File: config.mk
export PLATFORM = asap7
export DESIGN_NAME = cla_adder
export DESIGN_NICKNAME = d
export VERILOG_FILES = /design/src/rtl/cla_pkg.sv /design/src/rtl/cla_block4.sv /design/src/rtl/cla_adder.sv
export SDC_FILE = /design/constraint.sdc
export NUM_CORES = 1
export LEC_CHECK = 0
export BUFFER_PORTS_ARGS = -buffer_cell BUFx4_ASAP7_75t_R
export CAP_MARGIN = 5
export CORE_UTILIZATION = 35
export CORNER = TC
export CTS_BUF_LIST = BUFx8_ASAP7_75t_R
export CTS_CLUSTER_SIZE = 25
export DETAILED_ROUTE_END_ITERATION = 10
export GPL_TIMING_DRIVEN = 0
export PLACE_DENSITY = 0.64
export SYNTH_ARGS = -nofsm -noshare
export SYNTH_HDL_FRONTEND = slang
export SYNTH_HIERARCHICAL = 1
export SYNTH_MINIMUM_KEEP_SIZE = 0
export SYNTH_SLANG_ARGS = --single-unit
export TNS_END_PERCENT = 5
File: constraint.sdc
# times in ps, capacitances in fF
create_clock -name clk -period 890 [get_ports clk]
set_input_delay 89 -clock clk [delete_from_list [all_inputs] [get_ports clk]]
set_output_delay 89 -clock clk [all_outputs]
set_load 0.5 [all_outputs]
File: src/rtl/cla_pkg.sv
// rtl/cla_pkg.sv - shared constants and width check for the carry-lookahead adder
package cla_pkg;

    localparam int unsigned CLA_GROUP = 4;

    // True when a requested adder width splits evenly into lookahead groups
    function automatic bit cla_width_ok(input int unsigned width);
        return (width % CLA_GROUP == 0) && (width >= CLA_GROUP) && (width <= 64);
    endfunction

endpackage

File: src/rtl/cla_block4.sv
// rtl/cla_block4.sv - 4-bit carry-lookahead group with group generate/propagate
module cla_block4
    import cla_pkg::*;
(
    input  logic [CLA_GROUP-1:0] a,
    input  logic [CLA_GROUP-1:0] b,
    input  logic                 cin,
    output logic [CLA_GROUP-1:0] s,
    output logic                 G,
    output logic                 P
);

    logic [3:0] g;
    logic [3:0] p;
    logic [3:0] c;

    // Every internal carry is a flat sum of products of g, p and cin
    always_comb begin
        g    = a & b;
        p    = a ^ b;
        c[0] = cin;
        c[1] = g[0] | (p[0] & cin);
        c[2] = g[1] | (p[1] & g[0]) | (p[1] & p[0] & cin);
        c[3] = g[2] | (p[2] & g[1]) | (p[2] & p[1] & g[0])
             | (p[2] & p[1] & p[0] & cin);
        s    = p ^ c;
        G    = g[3] | (p[3] & g[2]) | (p[3] & p[2] & g[1])
             | (p[3] & p[2] & p[1] & g[0]);
        P    = &p;
    end

endmodule

File: src/rtl/cla_adder.sv
// rtl/cla_adder.sv - two-level carry-lookahead adder with registered sum and carry
module cla_adder
    import cla_pkg::*;
#(
    parameter int unsigned WIDTH = 8
) (
    input  logic             clk,
    input  logic             rst,
    input  logic [WIDTH-1:0] in_1,
    input  logic [WIDTH-1:0] in_2,
    input  logic             carry_in,
    output logic [WIDTH-1:0] sum,
    output logic             carry_out
);

    localparam int unsigned NG = WIDTH / CLA_GROUP;

    if (!cla_width_ok(WIDTH)) begin : g_bad_width
        $error("cla_adder: WIDTH must be a multiple of 4 between 4 and 64");
    end

    logic [NG-1:0]    grp_g;
    logic [NG-1:0]    grp_p;
    logic [NG:0]      grp_c;
    logic [WIDTH-1:0] sum_d;
    logic [WIDTH-1:0] sum_q;
    logic             carry_q;
    logic             prod;
    logic             cacc;

    for (genvar k = 0; k < NG; k++) begin : g_grp
        cla_block4 u_blk (
            .a   (in_1[k*CLA_GROUP +: CLA_GROUP]),
            .b   (in_2[k*CLA_GROUP +: CLA_GROUP]),
            .cin (grp_c[k]),
            .s   (sum_d[k*CLA_GROUP +: CLA_GROUP]),
            .G   (grp_g[k]),
            .P   (grp_p[k])
        );
    end

    // Second level: each group carry is an OR of independent product terms,
    // one per possible generating source, so no carry waits on another group
    always_comb begin
        grp_c    = '0;
        prod     = 1'b0;
        cacc     = 1'b0;
        grp_c[0] = carry_in;
        for (int k = 1; k <= NG; k++) begin
            cacc = 1'b0;
            for (int j = 0; j <= k; j++) begin
                prod = (j == 0) ? carry_in : grp_g[j-1];
                for (int m = j; m < k; m++) begin
                    prod = prod & grp_p[m];
                end
                cacc = cacc | prod;
            end
            grp_c[k] = cacc;
        end
    end

    // Output register: one-cycle latency, cleared by synchronous reset
    always_ff @(posedge clk) begin
        if (rst) begin
            sum_q   <= '0;
            carry_q <= 1'b0;
        end else begin
            sum_q   <= sum_d;
            carry_q <= grp_c[NG];
        end
    end

    assign sum       = sum_q;
    assign carry_out = carry_q;

endmodule

; Word level (Yosys, flattened, before mapping)
; Cells that the tools add are included.
[totals]
out_inout_bits = 9
input_bits = 19
regBits = 9
elab_cells = 62
[op_classes]
n_bitwise = 58
n_reduce_logical = 2
[op_table]
columns = op, n
row1 = 1-bit bitwise AND, 31
row2 = 1-bit OR, 21
row3 = 4-bit bitwise XOR, 4
row4 = 4-bit bitwise AND, 2
row5 = 4-bit AND reduction, 2

; Logic depth before layout (Yosys ltp)
; Gate-level depths: netlist (run 1).
[depth]
ltp_word = 9
depth_mapped = 10
ltp_nobuf = 10

; Hierarchy
; Netlist (run 1), hierarchy kept.
[modules_own_cells]
columns = module, instances, seq_area_each_um2, cells_each, area_per_inst_um2
row1 = cla_block4, 2, 0.000, 24, 2.843
row2 = cla_adder, 1, 2.624, 30, 4.214

; Worst setup path after synthesis (run 1)
; No wires, ideal clock.
[synth_timing]
kind = input to register
from = in in_2[0]
to = reg sum_q[7] (netlist: sum[7])
t_arrival_ps = 334.9
setup_slack_ps = 538.3
n_path_buf = 0
cell_stages = 10
setup_ps = 16.8
required_ps = 873.2
cell_sequence = AND2x2 > MAJx2 > MAJx2 > MAJx2 > AO21x1 > OA21x2 > AND3x1 > OR3x1 > XOR2x2 > AND2x2
[synth_between]
elab_chain_len = 7
elab_cells_between_ends = 10
classes_between = 9 x bitwise / 1 x reduce/logical
[synth_lines]
columns = element, line_no
row1 = start: declaration, cla_adder.sv:10  ; input logic [WIDTH-1:0] in_2,
row2 = 4-bit bitwise AND, cla_block4.sv:19  ; g = a & b;
row3 = 1-bit bitwise AND, cla_block4.sv:28  ; | (p[3] & p[2] & p[1] & g[0]);
row4 = 1-bit OR, cla_block4.sv:28
row5 = net grp_g[0], cla_adder.sv:22  ; logic [NG-1:0] grp_g;
row6 = 1-bit OR, cla_adder.sv:56  ; cacc = cacc | prod;
row7 = net grp_c[1], cla_adder.sv:24  ; logic [NG:0] grp_c;
row8 = 1-bit bitwise AND, cla_block4.sv:25  ; | (p[2] & p[1] & p[0] & cin);
row9 = 1-bit OR, cla_block4.sv:25
row10 = 4-bit bitwise XOR, cla_block4.sv:26  ; s = p ^ c;
row11 = net sum_d[7], cla_adder.sv:25  ; logic [WIDTH-1:0] sum_d;
row12 = end signal: assignment, cla_adder.sv:68  ; sum_q <= sum_d;
row13 = end: declaration, cla_adder.sv:26  ; logic [WIDTH-1:0] sum_q;
; The timed path passes the listed nets, and every way through them passes these cells.
; A chain may end at the register's enable or synchronous reset.

; Worst setup path after layout (run 1)
; Same ends and word-level chain as after synthesis.

==> results.cfg, run 1 <==
[pwr]
power_per_cell_area_nw_per_um2 = 3340
comb_power_share_pct = 36.5
p_leak_nw = 11.9
seqPwrFrac_pct = 30.7
clkPwrFrac_pct = 32.8
p_sw_share_pct = 21.6
p_int_uw = 37.5
ir_drop_mv = 1.77
switching_power_uw = 10.4

[drt]
first_pass_iters = 2
wl_per_cell_um = 0.939
wirelength_um = 138
drt_iter0_drc = 4
antenna_left = 0
via_per_inst = 4.48
drc_errors = 0
num_vias = 658

[timing]
tns_ps = 0
max_slew.worst_pin.slew_ps = 36.4
drv_slew = 0
layout_setup_ws_ps = 549
post-route-period-util_pct = 38.3
fmax_mhz = 2940
layout_min_cycle_time_ps = 341
hold_viol_final = 0
slew_headroom_pct = 88.6
rsz0062_at_grt = false
finalSetupViolations = 0

[floorplanning]
core-area_um2 = 27.1
dieArea_um2 = 53.6
fp-row-count = 19
initial_utilization_pct = 36.5
die_width_um = 7.32
ios = 28
die_height_um = 7.32

[worst_hold_path]
hp-class = input port to flip-flop

[clocking]
cts_tree = done
clock-sinks = 9
cts_setup_buffers = 0
ctsRootBufferMaster = BUFx8
cts_resized = 0
path_clk_slew_ps = 10
cts_buffers = 3
holdBufCountCts = 0
clock_path_buffers = 2
h-tree-depth = 1

[place]
portBuffers = 27
gp_congestion = 0.457
dp_slack_ps = 501

[critical_path]
endpoint_kind = flip-flop
crit_type = input port to flip-flop
cp-start-kind = input port
cp_data_required_time_ps = 920
worstPathMaxFanout = 3
cp_data_arrival_time_ps = 371

[logic_synthesis]
synth_area_um2 = 9.90
synth_warnings = 34
ys_seq_area_share_pct = 26.5
syn_nets = 99
synthCells = 78
yosysUniqueCellTypes = 16
synth.avg_cell_area_um2 = 0.127
ys_ff_latch = 9

[outcome]
status = finished, final reports clean

[cells_and_area]
area_growth_syn_to_layout_pct = 44.8
fin_nets = 131
multi_input_area_um2 = 6.56
final_cell_mix = BUFx4, INVx1, AND2x2, XOR2x2, DFFHQNx1
diodes = 0
nFillCells = 157
regArea_um2 = 2.62
layout-drive-gt1-share_pct = 67.0
mostFrequentLayoutCell = BUFx4

[global_routing]
grt_overflow = 0
grt_pass1_vias = 690
grt_pass1_wl_um = 243
grt_max_degree = 10
track_usage_pct = 3.56

[flow_run]
drv_cap = 0
==> critical path: stages <==
cell	delay (ps)
BUFx4	24
AND2x2	23
MAJx2	31
MAJx2	29
MAJx2	29
AO21x1	28
OA21x2	20
AND3x1	16
OR3x1	28
XOR2x2	33
AND2x2	19
==> state kept, by name, indices dropped and copies added (netlist names) <==
signal     cells
sum            8
carry_out      1
==> power by group through the flow <==
stage / Combinational, mW / Sequential (mW) / Clock (mW)
after global routing: 0.0183 / 0.0147 / 0.0164
after CTS: 0.0177 / 0.0147 / 0.0159
after floorplan: 0.0114 / 0.0150 / 0
after detailed placement: 0.0177 / 0.0150 / 0
final: 0.0175 / 0.0147 / 0.0157
after global placement: 0.0176 / 0.0150 / 0
==> layout make-up <==
type                       instances  share of cell area [%]
multi-input combinational         53                    45.8
clock inverter                     1                   0.305
timing repair buffer              27                    19.2
inverter                          16                    4.98
sequential                         9                    18.3
clock buffer                       3                    3.66
tap                               38                    7.73
==> synth_stat cells <==
cell type | instances | share of area [%]
MAJx2 | 8 | 11
FAx1 | 2 | 4.1
AO21x1 | 1 | 0.88
AND2x2 | 12 | 11
DFFHQNx1 | 9 | 27
OA21x2 | 2 | 2.1
INVx1 | 15 | 6.6
INVx2 | 1 | 0.59
XOR2x2 | 12 | 19
AND3x1 | 4 | 3.5
AND4x2 | 2 | 2.4
OA211x2 | 3 | 3.5
OR3x1 | 2 | 1.8
NOR2x1 | 2 | 1.8
XNOR2x2 | 2 | 3.2
AO211x2 | 1 | 2.4
==> worst paths after layout <==
kind | from | end | slack, ps | cells past startpoint
setup / recovery | in_2[0] | sum[7] | 549 | 11
hold / removal | rst | sum[0] | 88 | 3
==> through the flow <==
stage / cells / util [%] / area [µm²] / total power, mW / hold slack [ps]
6_report: 147 / 52.8 / 14.3 / 0.0479 / 88.0
3_5_place_dp: 143 / 50.7 / 13.8 / 0.0327 / 133
2_1_floorplan: 78 / - / 9.90 / 0.0264 / 106
5_1_grt: 147 / 52.8 / 14.3 / 0.0495 / 90.5
3_3_place_gp: 143 / 50.7 / 13.8 / 0.0326 / 133
4_1_cts: 147 / 52.8 / 14.3 / 0.0483 / 88.5
==> metal layers <==
layer	vias up	global-route usage, %	wire length, µm
M2	305	6.41	47
M1	304	-	-
M7	-	0	0
M5	0	2.74	14
M6	0	0	0
M4	16	2.11	18
M3	33	6.47	56
==> cells by family after synthesis <==
family                   synth area share [%]
flip-flops                               26.5
adder cells (fa/ha/maj)                  14.7
AND/OR/NAND/NOR                          20.0
XOR/XNOR                                 22.7
buffers and inverters                    7.22
AO/OA/AOI/OAI                            8.84
Note: power is estimated with default switching activity, not from simulation.
==> inputs of run 2 (changes only) <==
--- a/config.mk
+++ b/config.mk
@@ -13,7 +13,7 @@
 export CTS_CLUSTER_SIZE = 25
 export DETAILED_ROUTE_END_ITERATION = 10
 export GPL_TIMING_DRIVEN = 0
-export PLACE_DENSITY = 0.64
+export PLACE_DENSITY = 0.67
 export SYNTH_ARGS = -nofsm -noshare
 export SYNTH_HDL_FRONTEND = slang
 export SYNTH_HIERARCHICAL = 1
==> constraint.sdc (replaced) <==
# times in ps, capacitances in fF
create_clock -name clk -period 281 [get_ports clk]
set_input_delay 28.1 -clock clk [delete_from_list [all_inputs] [get_ports clk]]
set_output_delay 28.1 -clock clk [all_outputs]
set_load 0.5 [all_outputs]
==> results.cfg, run 2 (synthesis results as in run 1) <==
[outcome]
status = finished, final reports clean

[critical_path]
cp-start-kind = input port
cpMostUsedCell = MAJx2
cp_num_buf_inv = 1
crit_chain = BUFx4 -> AND2x4 -> MAJx2 -> MAJx2 -> MAJx2 -> AO21x1 -> OA21x2 -> AND3x1 -> OR3x1 -> XOR2x2 -> AND2x2
startpoint = in_2[0]
cp_top_family = simple AND/OR/NAND/NOR gates
cp_data_arrival_time_ps = 304
crit_type = input port to flip-flop
worstPathMaxFanout = 3
slowest_delay_ps = 34
endpoint_kind = flip-flop
cp_data_required_time_ps = 312
worst_path_max_delay_cell = XOR2x2
path_depth = 11
critPathCapture = sum[7]

[drt]
first_pass_iters = 2
wl_per_cell_um = 0.952
antenna_left = 0
drc_errors = 0
drt_iter0_drc = 10
wirelength_um = 140
num_vias = 641
via_per_inst = 4.36

[pwr]
clkPwrFrac_pct = 33.3
p_sw_share_pct = 22.2
p_int_uw = 119
power_per_cell_area_nw_per_um2 = 10600
switching_power_uw = 34.0
seqPwrFrac_pct = 30.4
comb_power_share_pct = 36.3
p_leak_nw = 12.1
ir_drop_mv = 5.31

[clocking]
clock_path_buffers = 2
ctsRootBufferMaster = BUFx8
cts_resized = 0
cts_setup_buffers = 0
h-tree-depth = 1
cts_tree = done
holdBufCountCts = 0
path_clk_slew_ps = 11
clock-sinks = 9
cts_buffers = 3

[global_routing]
grt_overflow = 0
track_usage_pct = 3.67
grt_max_degree = 10
grt_pass1_vias = 668
grt_pass1_wl_um = 243

[floorplanning]
die_height_um = 7.32
die_width_um = 7.32
dieArea_um2 = 53.6
initial_utilization_pct = 36.5
ios = 28
fp-row-count = 19
core-area_um2 = 27.1

[cells_and_area]
regArea_um2 = 2.62
fin_nets = 131
layout-drive-gt1-share_pct = 67.9
nFillCells = 162
fin_area_um2 = 14.4
mostFrequentLayoutCell = BUFx4
multi_input_area_um2 = 6.62
final_cell_mix = BUFx4, INVx1, XOR2x2, AND2x2, DFFHQNx1
area_growth_syn_to_layout_pct = 45.5
largest_register_ffs = 8
diodes = 0

[place]
dpl_cell_area_um2 = 13.8
gp_congestion = 0.457
portBuffers = 27
dp_hpwl_um = 131

[timing]
tns_ps = 0
rsz0062_at_grt = false
layout_min_cycle_time_ps = 274
max_slew.worst_pin.slew_ps = 36.5
post-route-period-util_pct = 97.3
drv_slew = 0
slew_headroom_pct = 88.6
hold_viol_final = 0
fmax_mhz = 3660
finalSetupViolations = 0

[worst_hold_path]
hold_depth = 3
hp-class = input port to flip-flop

[flow_run]
drv_cap = 0
[run 2: worst min-delay path by stage]
stage,from,slack (ps),to
after detailed placement,rst,71,sum[0]
after global placement,rst,72,sum[0]
after floorplan,rst,45,sum[0]
after CTS,rst,26,sum[0]
final,rst,26,sum[0]
after global routing,rst,27,sum[0]
[run 2: routing by layer]
metal  wire (µm)  GRT usage (%)  vias up
M1             -              -      304
M2            47           6.61      284
M3            55           6.10       37
M4            21           2.52       16
M5            15           3.24        0
M6             0              0        0
M7             0              0        -
[run 2: cell type report]
type | count | area share (%)
Tap cell | 38 | 7.69
Sequential cell | 9 | 18.2
Clock buffer | 3 | 3.64
Multi-Input combinational cell | 53 | 46.0
Inverter | 16 | 4.96
Clock inverter | 1 | 0.405
Timing Repair Buffer | 27 | 19.1
[run 2: metrics by stage]
step | utilization (%) | std cells | power [mW] | hold WS (ps) | worst slack [ps]
2_1_floorplan | - | 78 | 0.0835 | 44.8 | -2.68
3_3_place_gp | 50.9 | 143 | 0.103 | 72.0 | -40.9
3_5_place_dp | 50.9 | 143 | 0.104 | 71.2 | -40.3
4_1_cts | 53.1 | 147 | 0.155 | 26.1 | 7.91
5_1_grt | 53.1 | 147 | 0.159 | 27.3 | 1.11
6_report | 53.1 | 147 | 0.153 | 25.7 | 7.46
[run 2: power groups by stage]
| stage | combinational (mW) | clock, mW | sequential (mW) |
|---|---|---|---|
| floorplan | 0.0361 | 0 | 0.0474 |
| global placement | 0.0558 | 0 | 0.0475 |
| detailed placement | 0.0560 | 0 | 0.0475 |
| CTS | 0.0561 | 0.0518 | 0.0466 |
| global route | 0.0582 | 0.0536 | 0.0467 |
| finish | 0.0555 | 0.0510 | 0.0466 |
==> inputs of run 3 (changes only) <==
--- a/config.mk
+++ b/config.mk
@@ -7,6 +7,7 @@
 export LEC_CHECK = 0
 export BUFFER_PORTS_ARGS = -buffer_cell BUFx4_ASAP7_75t_R
 export CAP_MARGIN = 5
+export CORE_MARGIN = 1.2
 export CORE_UTILIZATION = 35
 export CORNER = TC
 export CTS_BUF_LIST = BUFx8_ASAP7_75t_R
==> constraint.sdc (replaced) <==
# times in ps, capacitances in fF
create_clock -name clk -period 281 [get_ports clk]
set_input_delay 0 -clock clk [delete_from_list [all_inputs] [get_ports clk]]
set_output_delay 0 -clock clk [all_outputs]
set_load 0.5 [all_outputs]
==> results.cfg, run 3 (synthesis results as in run 1) <==
[cells_and_area]
nFillCells = 149
final_cell_mix = BUFx4, INVx1, AND2x2, XOR2x2, DFFHQNx1
area_growth_syn_to_layout_pct = 45.5
layout-drive-gt1-share_pct = 67.3
diodes = 0
fin_nets = 132
mostFrequentLayoutCell = BUFx4
largest_register_ffs = 8

[place]
dp_hpwl_um = 139
portBuffers = 27
dp_slack_ps = -18.9
gp_congestion = 0.455

[timing]
post-route-period-util_pct = 89.7
hold_viol_final = 0
layout_setup_ws_ps = 29.1
drv_slew = 0
hold_ws_ps = 13.5
slew_headroom_pct = 88.5
max_slew.worst_pin.slew_ps = 36.7
rsz0062_at_grt = false
finalSetupViolations = 0
fmax_mhz = 3970
layout_min_cycle_time_ps = 252

[pwr]
comb_power_share_pct = 36.6
p_int_uw = 119
p_leak_nw = 12.0
seqPwrFrac_pct = 30.6
p_sw_share_pct = 21.8
clkPwrFrac_pct = 32.8
switching_power_uw = 33.2
ir_drop_mv = 5.18
power_per_cell_area_nw_per_um2 = 10600

[worst_hold_path]
hold_start = rst
worst_hold_path.endpoint = sum[0]
hold_depth = 4
hp-class = input port to flip-flop

[drt]
wirelength_um = 147
drt_iter0_drc = 4
drc_errors = 0
first_pass_iters = 2
antenna_left = 0
via_per_inst = 4.61
num_vias = 683
wl_per_cell_um = 0.993

[critical_path]
cp_data_required_time_ps = 311
worstPathMaxFanout = 3
cp_data_arrival_time_ps = 282
cp-start-kind = input port
endpoint_kind = flip-flop
crit_type = input port to flip-flop

[clocking]
cts_setup_buffers = 0
cts_buffers = 3
ctsRootBufferMaster = BUFx8
clock_path_buffers = 2
clock-sinks = 9
h-tree-depth = 1
path_clk_slew_ps = 10
cts_tree = done

[floorplanning]
dieArea_um2 = 59.6
die_width_um = 7.72
fp-row-count = 19
die_height_um = 7.72
core-area_um2 = 26.9
ios = 28
initial_utilization_pct = 36.8

[outcome]
status = finished, final reports clean

[global_routing]
grt_overflow = 0
grt_pass1_wl_um = 263
grt_max_degree = 10
track_usage_pct = 3.41
grt_pass1_vias = 706

[flow_run]
drv_cap = 0
## run 3: cell count changes in the layout (fill, tap and decap cells not counted), sizes merged
cell / delta
BUF: +1
## run 3: area by class of cell
class                   instances  area (µm²)  area share [%]
clock buffers                   3       0.525            3.64
well taps                      38        1.11            7.69
clock inverters                 1      0.0437           0.304
multi-input cells              53        6.56            45.5
repair buffers                 28        2.83            19.6
inverters                      16       0.714            4.96
flip-flops and latches          9        2.62            18.2
## run 3: timing repair
action,in CTS,in global routing
resized for setup,0,0
hold buffers,1,0
hold endpoints to repair,3,0
## run 3: metrics by stage
stage | cell area (µm²) | utilization [%] | cells | TNS [ps] | total power [mW]
2_1_floorplan | 9.90 | - | 78 | 0 | 0.0835
3_3_place_gp | 13.8 | 51.2 | 143 | -18.0 | 0.103
3_5_place_dp | 13.8 | 51.2 | 143 | -18.9 | 0.103
4_1_cts | 14.4 | 53.6 | 148 | 0 | 0.153
5_1_grt | 14.4 | 53.6 | 148 | 0 | 0.159
6_report | 14.4 | 53.6 | 148 | 0 | 0.152
## run 3: worst max-delay path by stage
stage | depth (start not counted) | to | from
global placement | 11 | sum[7] | in_2[0]
detailed placement | 11 | sum[7] | in_2[0]
floorplan | 10 | sum[7] | in_2[0]
CTS | 11 | sum[7] | in_2[0]
global route | 11 | sum[7] | in_2[0]
finish | 11 | sum[7] | in_2[0]
## run 3: critical path, cell delays in order
cell,delay [ps]
BUFx4,24
AND2x2,23
MAJx2,31
MAJx2,29
MAJx2,29
AO21x1,28
OA21x2,20
AND3x1,16
OR3x1,28
XOR2x2,33
AND2x2,19
## run 3: power groups by stage
| stage | registers [mW] | logic (mW) | clock network (mW) |
|---|---|---|---|
| after global placement | 0.0475 | 0.0556 | 0 |
| after floorplan | 0.0474 | 0.0361 | 0 |
| final | 0.0466 | 0.0556 | 0.0499 |
| after global routing | 0.0468 | 0.0588 | 0.0533 |
| after detailed placement | 0.0475 | 0.0559 | 0 |
| after CTS | 0.0466 | 0.0562 | 0.0506 |
## run 3: metal layers
layer	GRT usage (%)	vias to the layer above	routed length, µm
M7	0	-	0
M6	0	0	0
M5	3.45	0	20
M4	1.12	20	10
M3	6.04	30	67
M2	6.42	327	49
M1	-	306	-
